`src/rtl/sm3_msg_arb.sv`:
```
// sm3_msg_arb
//   Round-robin arbiter sharing one SM3 core (pad -> expnd -> cmprss) among
//   N_REQ message sources. A granted requester owns the core for one whole
//   message. The grant is held until that message's 256-bit digest returns,
//   and the digest is then routed back to the owner.
//
// Ports
//   clk, rst_n                 core clock, asynchronous active-low reset
//   req_d / req_vld_byte       per-requester word / byte-valid, packed by slot
//   req_vld / req_lst          per-requester word valid / last word of message
//   req_rdy                    word accepted (one-hot or zero)
//   res_d                      last digest, broadcast to all requesters
//   res_vld                    one-cycle digest strobe to the owner
//   msg_inpt_*                 message stream towards the core
//   cmprss_otpt_res / _vld     digest returned by the core
//   busy                       arbiter is not idle
//   owner                      current / last granted requester index
module sm3_msg_arb #(
  parameter  int N_REQ   = 2,
  parameter  int INPT_DW = 32,
  localparam int IDW     = $clog2(N_REQ),
  localparam int BW      = INPT_DW / 8
) (
  input  logic                     clk,
  input  logic                     rst_n,
  input  logic [N_REQ*INPT_DW-1:0] req_d,
  input  logic [N_REQ*BW-1:0]      req_vld_byte,
  input  logic [N_REQ-1:0]         req_vld,
  input  logic [N_REQ-1:0]         req_lst,
  output logic [N_REQ-1:0]         req_rdy,
  output logic [255:0]             res_d,
  output logic [N_REQ-1:0]         res_vld,
  output logic [INPT_DW-1:0]       msg_inpt_d,
  output logic [BW-1:0]            msg_inpt_vld_byte,
  output logic                     msg_inpt_vld,
  output logic                     msg_inpt_lst,
  input  logic                     msg_inpt_rdy,
  input  logic [255:0]             cmprss_otpt_res,
  input  logic                     cmprss_otpt_vld,
  output logic                     busy,
  output logic [IDW-1:0]           owner
);

  typedef enum logic [1:0] {
    IDLE = 2'd0,
    STRM = 2'd1,
    WAIT = 2'd2
  } state_e;

  state_e             state_q, state_d;
  logic [IDW-1:0]     owner_q, owner_d;
  logic [IDW-1:0]     rr_ptr_q, rr_ptr_d;
  logic [255:0]       res_d_q, res_d_d;
  logic [N_REQ-1:0]   res_vld_q, res_vld_d;

  logic [IDW-1:0]     pick;
  logic               pick_vld;
  logic [IDW-1:0]     owner_inc;
  logic [N_REQ-1:0]   owner_oh;
  logic               xfer;
  logic               xfer_lst;

  logic [INPT_DW-1:0] req_d_a  [N_REQ];
  logic [BW-1:0]      req_vb_a [N_REQ];

  for (genvar g = 0; g < N_REQ; g++) begin : g_unpack
    assign req_d_a[g]  = req_d[g*INPT_DW +: INPT_DW];
    assign req_vb_a[g] = req_vld_byte[g*BW +: BW];
  end

  // Round-robin pick: first requester with req_vld set, scanning upward
  // from rr_ptr and wrapping modulo N_REQ.
  always_comb begin
    int unsigned    idx;
    logic [IDW-1:0] idx_w;
    pick     = rr_ptr_q;
    pick_vld = 1'b0;
    idx      = 0;
    idx_w    = '0;
    for (int unsigned k = 0; k < N_REQ; k++) begin
      idx   = (32'(rr_ptr_q) + k) % N_REQ;
      idx_w = IDW'(idx);
      if (!pick_vld && req_vld[idx_w]) begin
        pick     = idx_w;
        pick_vld = 1'b1;
      end
    end
  end

  always_comb begin
    owner_oh          = '0;
    owner_oh[owner_q] = 1'b1;
    owner_inc         = (owner_q == IDW'(N_REQ - 1)) ? '0 : owner_q + 1'b1;
    xfer              = (state_q == STRM) && req_vld[owner_q] && msg_inpt_rdy;
    xfer_lst          = xfer && req_lst[owner_q];
  end

  // State register and datapath flops
  always_ff @(posedge clk or negedge rst_n) begin
    if (!rst_n) begin
      state_q   <= IDLE;
      owner_q   <= '0;
      rr_ptr_q  <= '0;
      res_d_q   <= '0;
      res_vld_q <= '0;
    end else begin
      state_q   <= state_d;
      owner_q   <= owner_d;
      rr_ptr_q  <= rr_ptr_d;
      res_d_q   <= res_d_d;
      res_vld_q <= res_vld_d;
    end
  end

  // Next-state and datapath next values
  always_comb begin
    state_d   = state_q;
    owner_d   = owner_q;
    rr_ptr_d  = rr_ptr_q;
    res_d_d   = res_d_q;
    res_vld_d = '0;
    case (state_q)
      IDLE: begin
        if (pick_vld) begin
          owner_d = pick;
          state_d = STRM;
        end
      end
      STRM: begin
        if (xfer_lst) begin
          rr_ptr_d = owner_inc;
          state_d  = WAIT;
        end
      end
      WAIT: begin
        if (cmprss_otpt_vld) begin
          res_d_d   = cmprss_otpt_res;
          res_vld_d = owner_oh;
          state_d   = IDLE;
        end
      end
      default: state_d = IDLE;
    endcase
  end

  // Outputs: the core bus is a combinational mux from the registered owner;
  // handshake signals are only live while streaming.
  always_comb begin
    msg_inpt_d        = req_d_a[owner_q];
    msg_inpt_vld_byte = req_vb_a[owner_q];
    msg_inpt_vld      = 1'b0;
    msg_inpt_lst      = 1'b0;
    req_rdy           = '0;
    if (state_q == STRM) begin
      msg_inpt_vld = req_vld[owner_q];
      msg_inpt_lst = req_lst[owner_q];
      req_rdy      = owner_oh & {N_REQ{msg_inpt_rdy}};
    end
    busy    = (state_q != IDLE);
    owner   = owner_q;
    res_d   = res_d_q;
    res_vld = res_vld_q;
  end

endmodule

```
`config.mk`:
```
export PLATFORM = ihp-sg13g2
export DESIGN_NAME = sm3_msg_arb
export DESIGN_NICKNAME = d
export VERILOG_FILES = /design/src/rtl/sm3_msg_arb.sv
export SDC_FILE = /design/constraint.sdc
export NUM_CORES = 1
export LEC_CHECK = 0
export BUFFER_PORTS_ARGS = -buffer_cell sg13g2_buf_4
export CORE_MARGIN = 20
export CORE_UTILIZATION = 50
export CTS_BUF_LIST = sg13g2_buf_4 sg13g2_buf_8 sg13g2_buf_16
export CTS_CLUSTER_DIAMETER = 60
export CTS_CLUSTER_SIZE = 7
export DETAILED_ROUTE_END_ITERATION = 6
export GPL_TIMING_DRIVEN = 0
export MAX_ROUTING_LAYER = Metal4
export PLACE_DENSITY = 0.87
export SLEW_MARGIN = 5
export SYNTH_ARGS = -nofsm -noshare
export SYNTH_HDL_FRONTEND = slang
export SYNTH_SLANG_ARGS = --single-unit
export TNS_END_PERCENT = 50
```
`constraint.sdc`:
```
create_clock -name clk -period 2.2 [get_ports clk]
set_clock_uncertainty 0.05 [all_clocks]
set_input_delay 0.11 -clock clk [delete_from_list [all_inputs] [get_ports clk]]
set_output_delay 0.11 -clock clk [all_outputs]
set_load 0.02 [all_outputs]
```
# After elaboration in Yosys (flattened, before gate mapping)
# Index checks and enable logic that the tools add are counted.
[word_totals] register_bits=262 input_bits=336 out_inout_bits=300 word_cells=60
[op_classes] add_sub_neg=2 order_cmp=5 n_eq_ne=5 n_mux=29 bitwise_logic=2 n_reduce_logical=12
[ops] operator="$mux W32" n=3
[ops] operator="$mux W1" n=15
[ops] operator="$mux W2" n=6
[ops] operator="$mux W4" n=3
[ops] operator="$lt A1 B2 Y1 const B" n=3
[ops] operator="$ne A2 B2 Y1 const B" n=3
[ops] operator="$pmux W2 S3" n=1
[ops] operator="$reduce_and A2 Y1" n=3
[ops] operator="$logic_and A1 B1 Y1" n=5
[ops] operator="$reduce_and A3 Y1" n=1
[ops] operator="$add A1 B1 Y1 const B" n=2
[ops] operator="$and A2 B2 Y2" n=1
[ops] operator="$eq A2 B1 Y1 const B" n=1
[ops] operator="$eq A2 B2 Y1 const B" n=1
[ops] operator="$ge A2 B2 Y1 const B" n=1
[ops] operator="$logic_not A2 Y1" n=1
[ops] operator="$not A1 Y2" n=1
[ops] operator="$reduce_bool A2 Y1" n=1
[ops] operator="$demux W1 S1" n=1
[ops] operator="$ge A1 B1 Y1 const B" n=1
[ops] operator="$logic_not A1 Y1" n=1

# Longest topological paths before layout
# Gate-level depths: netlist (run 1).
[depth] depth_word=8 mapped_depth=6 mapped_depth_nobuf=3

# Least setup slack after synthesis (run 1)
# Ideal clock, no wire load.
[synth_path] path_type="flip-flop to flip-flop" start="reg state_q[1]" end="reg res_d_q[0] (netlist: res_d[0])" setup_ns=0.122 arrival_ns=0.842 required_time_ns=2.028 slack_ns=1.186 path_stages_with_launch=7 n_path_buf=3 period_less_slack_ns=1.014 path_cell_list="dfrbpq_1 > nor2b_2 > and2_2 > buf_8 > buf_16 > buf_16 > mux2_1"
[synth_via] elab_chain_cells=2
[synth_rtl] element="start: declaration" line="50" source="state_e state_q, state_d;"
[synth_rtl] element="start signal: assignment" line="107" source="state_q <= state_d;"
[synth_rtl] element="$eq A2 B2 Y1" line="122" source="case (state_q)"
[synth_rtl] element="$reduce_and A2 Y1 (no source line)"
[synth_rtl] element="end signal: assignment" line="110" source="res_d_q <= res_d_d;"
[synth_rtl] element="end: declaration" line="53" source="logic [255:0] res_d_q, res_d_d;"
# Every way passes these cells.
# A chain may end at the register's enable or synchronous reset.

# Worst setup path after layout (run 1)
[layout_path] start="reg state_q[1]" end="reg res_d_q[42] (netlist: res_d[42])"
# The elaborated chain is that of the path after synthesis.

==> results of run 1 <==
[repair_timing]
action	CTS	global route
setup buffers	0	0
hold buffers	259	0
setup endpoints to repair	0	43
gates resized for setup	0	2
endpoints found under the hold margin	261	0
[kinds of logic (layout without fill, tap and decap cells)]
family,count (synthesis),in the layout,synth area share
AOI/OAI and AO/OA,8,8,0.003673
and+or+nand+nor,25,25,0.01111
muxes,292,292,0.2681
DFF,262,262,0.6496
buffers and inverters,37,1059,0.06749
[registers in the layout, indices dropped and copies added, names as in the netlist]
name and count:
owner 1, res_d 256, res_vld 2, rr_ptr_q 1, state_q 2
[cell usage in the layout (no fill, tap or decap), types with 6 or more instances in the layout]
cell type	Yosys	final
buf_4	0	635
mux2_1	292	292
dfrbpq_1	262	262
dlygate4sd3_1	0	259
buf_1	2	76
buf_16	27	67
buf_8	2	11
nand2_1	8	8
buf_2	4	6
[metal layers]
metal   global-route usage  share of wire  up-vias
Metal1                   -              -     4495
Metal4             0.02708          0.064        0
Metal3              0.2836           0.42      519
Metal5                   -              0        -
Metal2              0.4952           0.52     5572
[metrics by stage]
stage	instance area [sq um]	hold WS, ns	instances	setup slack, ns	utilization
5_1_grt	35810	0.1003	1646	0.2464	0.9369
3_5_place_dp	29530	0.2448	1335	0.2026	0.7726
3_3_place_gp	28980	0.2364	1259	0.1455	0.7582
6_report	35810	0.1203	1646	0.2928	0.9369
2_1_floorplan	19760	0.1540	624	1.186	-
4_1_cts	35800	0.004084	1646	0.1664	0.9368
[where the power goes]
part | switching (mW) | internal, mW | total [mW]
sequential | 1.27 | 9.82 | 11.1
clock | 1.61 | 2.94 | 4.55
combinational | 3.89 | 4.31 | 8.20
[worst paths after layout]
kind | depth (start not counted) | slack (ns) | end
hold reg to reg | 1 | 0.27 | res_d[146]
max in group asynchronous | 5 | 0.97 | res_d[229]
hold / removal | 4 | 0.12 | owner
min in group asynchronous | 2 | 0.15 | res_d[241]
setup / recovery | 8 | 0.29 | res_d[42]
setup reg to reg | 8 | 0.29 | res_d[42]
[cell type report]
class,instances,area (sq um),area share
multi-input combinational,325,5590,0.1561
inverter,2,10.89,0.0003040
clock buffer,49,2027,0.05660
sequential,262,12840,0.3585
clock inverter,3,18.14,0.0005067
timing repair buffer,970,14000,0.3910
buffer,35,1323,0.03694
[worst reg2reg max path, delay by kind of cell, from the launching register on]
family / cells / stage delay (ns)
buf+inv: 5 / 0.90
flops: 1 / 0.24
mux: 1 / 0.26
simple gates: 2 / 0.32
==> out/qor.yml, run 1 <==
die:
  start_util: 0.5170
  tap_cells: 0
  die_w_microns: 238.8
  io_pins: 636
  die_h_microns: 238.8
  core_area_sq_um: 38220
  num_rows: 51
  die-area_sq_um: 57020
timing:
  min_period_ns: 1.907
  grt_setup_unrepaired: "false"
  max_slew_margin: 0.8589
  drv_fanout: 0
  setup_viol_count_final: 0
  tightest_slew_ns: 0.3539
  fmax_mhz: 524.3
  period_share: 0.8669
  drv_slew: 0
  fin_setup_tns_ns: 0
  hold_viol: 0
logic_synthesis:
  synthesis.nets: 960
  seq_area_frac_synth: 0.6496
  yosysWarnings: 1
  synthTopCellsByArea: "dfrbpq_1, mux2_1, buf_16"
  yosys.area.top_type: "dfrbpq_1"
  synth.most_common_cell: "mux2_1"
  yosysUniqueCellTypes: 19
  synth_ff_type: "dfrbpq_1"
  synth_top_cell_area_share: 0.6496
  synth_seq_cells: 262
  synth_common_cells: "mux2_1, dfrbpq_1, buf_16"
  syn_inst: 624
  avgSynthCellArea_sq_um: 31.66
  synth_area_sq_um: 19760
routing:
  wl_metal3_microns: 36290
  viasPerCell: 6.431
  route.detailed.drc: 0
  first_pass_iters: 5
  wl_metal2_microns: 44940
  wl_microns: 86820
  post_drt_wl_per_cell_microns: 52.75
  postRouteAntennaNets: 0
  vias: 10590
  metal4_length_microns: 5592
  drtIter0Drc: 905
power_and_ir_drop:
  power_mw: 23.84
  ir_drop_mv: 39.38
  p_leak_nw: 715.0
  power_density_nw_per_um2: 665.9
clocking:
  root_buffer: "buf_8"
  cts_tree: "built"
  numCtsBuffers: 47
  clk_latency_ns: 0.30
  numClockSinks: 262
  htree_levels: 3
  clk_pin_slew_ns: 0.03
  clockBufferDepth: 3
outcome:
  outcome: "completed"
setup_path:
  critPathMaxStageDelay_ns: 0.29
  path_class: "flop to flop"
  required_ns: 2.33
  startpoint_type: "flop"
  crit_family: "buffers and inverters"
  cp.arrival_ns: 2.03
  path_cells: "nor2b_2, and2_2, buf_8, buf_16, buf_2, buf_16, buf_1, mux2_1"
  crit_start: "state_q[1]"
  cpMaxStageDelayCell: "buf_2"
  reg2reg_from: "state_q[1]"
  critPathMaxFanout: 8
  crit_buf_inv: 5
  cpMostUsedCell: "buf_16"
  worstSetupEndpointType: "flop"
cells_and_area:
  layout-drive-gt1-share: 0.4392
  fillers: 572
  nNetsFinal: 1979
  area_growth_pct: 81.21
  n_antenna_cell: 0
placed_design:
  io_buffers: 635
  place.gp.congestion: 0.9912
  place_hpwl_microns: 52290
global_route:
  gr-total-overflow: 0
  antenna_found_initial: 0
  track_usage: 0.2699
  grt_pass1_vias: 11070
  grt_pass1_wl_microns: 118900
  grt_max_degree: 9
flow_run:
  maxCapViolations: 0
hold_path:
  hp-start: "req_vld[0]"
  hold_class: "primary input to flop"
Power figures use the tool's default switching activity.
==> run 2, diff against run 1 <==
--- a/config.mk
+++ b/config.mk
@@ -6,6 +6,7 @@
 export NUM_CORES = 1
 export LEC_CHECK = 0
 export BUFFER_PORTS_ARGS = -buffer_cell sg13g2_buf_4
+export CORE_ASPECT_RATIO = 1.5
 export CORE_MARGIN = 20
 export CORE_UTILIZATION = 50
 export CTS_BUF_LIST = sg13g2_buf_4 sg13g2_buf_8 sg13g2_buf_16
==> out/qor.yml, run 2 (synthesis gave the netlist of run 1 again) <==
outcome:
  outcome: "completed"
global_route:
  track_usage: 0.2608
  antenna_found_initial: 0
  grt_pass1_wl_microns: 114500
  grt_pass1_vias: 10910
  gr-total-overflow: 0
  grt_max_degree: 9
hold_path:
  hold_end: "state_q[0]"
  hold_depth: 4
  hp-start: "msg_inpt_rdy"
  hold_class: "primary input to flop"
die:
  die_h_microns: 283.5
  start_util: 0.5129
  tap_cells: 0
  die-area_sq_um: 57350
  die_w_microns: 202.3
  io_pins: 636
  core_area_sq_um: 38520
  num_rows: 63
routing:
  wl_metal3_microns: 36080
  wl_microns: 83370
  metal4_length_microns: 4976
  viasPerCell: 6.297
  wl_metal2_microns: 42310
  first_pass_iters: 4
  vias: 10360
  postRouteAntennaNets: 0
  route.detailed.drc: 0
  post_drt_wl_per_cell_microns: 50.68
  drtIter0Drc: 745
power_and_ir_drop:
  swShare: 0.2803
  clockPowerShare: 0.191
  power_density_nw_per_um2: 662.7
  switchingPower_mw: 6.648
  seqPwrFrac: 0.465
  ir_drop_mv: 7.062
  combPwrFrac: 0.344
  power.internal_mw: 17.07
  p_leak_nw: 735.2
timing:
  tightest_slew_ns: 0.6706
  drv_slew: 0
  period_share: 0.9509
  min_period_ns: 2.092
  max_slew_margin: 0.7326
  setup_viol_count_final: 0
  grt_setup_unrepaired: "false"
  fin_setup_tns_ns: 0
  whs_ns: 0.03794
  fmax_mhz: 478.0
  drv_fanout: 0
  hold_viol: 0
clocking:
  clockBufferDepth: 3
  root_buffer: "buf_8"
  cts_tree: "built"
  clk_latency_ns: 0.30
  numCtsBuffers: 47
  htree_levels: 3
  numClockSinks: 262
  post_cts_resized: 0
  clk_pin_slew_ns: 0.03
setup_path:
  required_ns: 2.32
  worstSetupEndpointType: "flop"
  path_class: "flop to flop"
  r2r_cells: 8
  startpoint_type: "flop"
  cp.arrival_ns: 2.22
  critPathMaxStageDelay_ns: 0.50
  critPathMaxFanout: 8
  path_cells: "nor2b_2, and2_2, buf_8, buf_16, buf_1, buf_16, buf_1, mux2_1"
  rrSetupSlack_ns: 0.11
  cpMaxStageDelayCell: "buf_1"
  reg2reg_to: "res_d[105]"
  reg2reg_from: "state_q[1]"
cells_and_area:
  fillers: 578
  area_growth_pct: 81.15
  layout-drive-gt1-share: 0.4383
  n_antenna_cell: 0
  largest_reg_flops: 256
  layout_common_cells: "buf_4, mux2_1, dfrbpq_1, dlygate4sd3_1, buf_1"
  nNetsFinal: 1980
  layout_commonest_cell: "buf_4"
placed_design:
  io_buffers: 635
  place.gp.congestion: 0.9435
  place_hpwl_microns: 51320
flow_run:
  maxCapViolations: 0
==> run 2: area by class of cell <==
type,instances,area (sq um),area share
Sequential cell,262,12840,0.3586
Timing Repair Buffer,971,14000,0.3910
Buffer,35,1323,0.03695
Inverter,2,10.89,0.0003042
Multi-Input combinational cell,325,5590,0.1562
Clock buffer,49,2027,0.05662
Clock inverter,1,10.89,0.0003042
==> run 2: power groups by stage <==
stage,clock (mW),combinational (mW),sequential [mW]
3_5_place_dp,0,7.41,10.7
2_1_floorplan,0,1.82,11.8
5_1_grt,4.66,8.42,11.2
4_1_cts,4.37,7.79,10.8
6_report,4.52,8.16,11.0
3_3_place_gp,0,7.26,10.7
==> run 2: what timing repair did <==
item / 4_1_cts / 5_1_grt
hold endpoints to repair: 261 / 0
endpoints found under the setup margin: 0 / 0
hold buffers: 258 / 0
setup buffers: 0 / 0
==> run 2: worst max path at each step <==
stage | start | end | slack (ns) | cells after the start
after global routing | state_q[1] | res_d[105] | 0.03 | 8
after CTS | state_q[1] | res_d[109] | 0.19 | 8
after detailed placement | state_q[1] | res_d[112] | 0.21 | 8
final | state_q[1] | res_d[105] | 0.11 | 8
after global placement | rst_n | res_d[192] | 0.09 | 1
after floorplan | state_q[1] | res_d[0] | 1.19 | 6
==> run 2: critical path, delay by kind of cell (launching register included) <==
kind / cells / cell delay (ns)
buffers and inverters: 5 / 1.16
flip-flops: 1 / 0.21
multiplexers: 1 / 0.26
AND/OR/NAND/NOR: 2 / 0.28
==> run 2: metal layers <==
layer | up-vias | track usage | share of wire
Metal1 | 4487 | - | -
Metal2 | 5431 | 0.4736 | 0.51
Metal3 | 440 | 0.2805 | 0.43
Metal4 | 0 | 0.02244 | 0.060
Metal5 | - | - | 0
==> run 2: through the flow <==
step / power, mW / cells / instance area, sq um / util / setup slack [ns]
after detailed placement: 18.13 / 1337 / 29540 / 0.7669 / 0.2061
after global placement: 17.94 / 1259 / 28980 / 0.7522 / 0.09111
final: 23.72 / 1645 / 35790 / 0.9292 / 0.1081
after CTS: 22.91 / 1645 / 35790 / 0.9292 / 0.1878
after global routing: 24.26 / 1645 / 35790 / 0.9292 / 0.03002
after floorplan: 13.65 / 624 / 19760 / - / 1.186
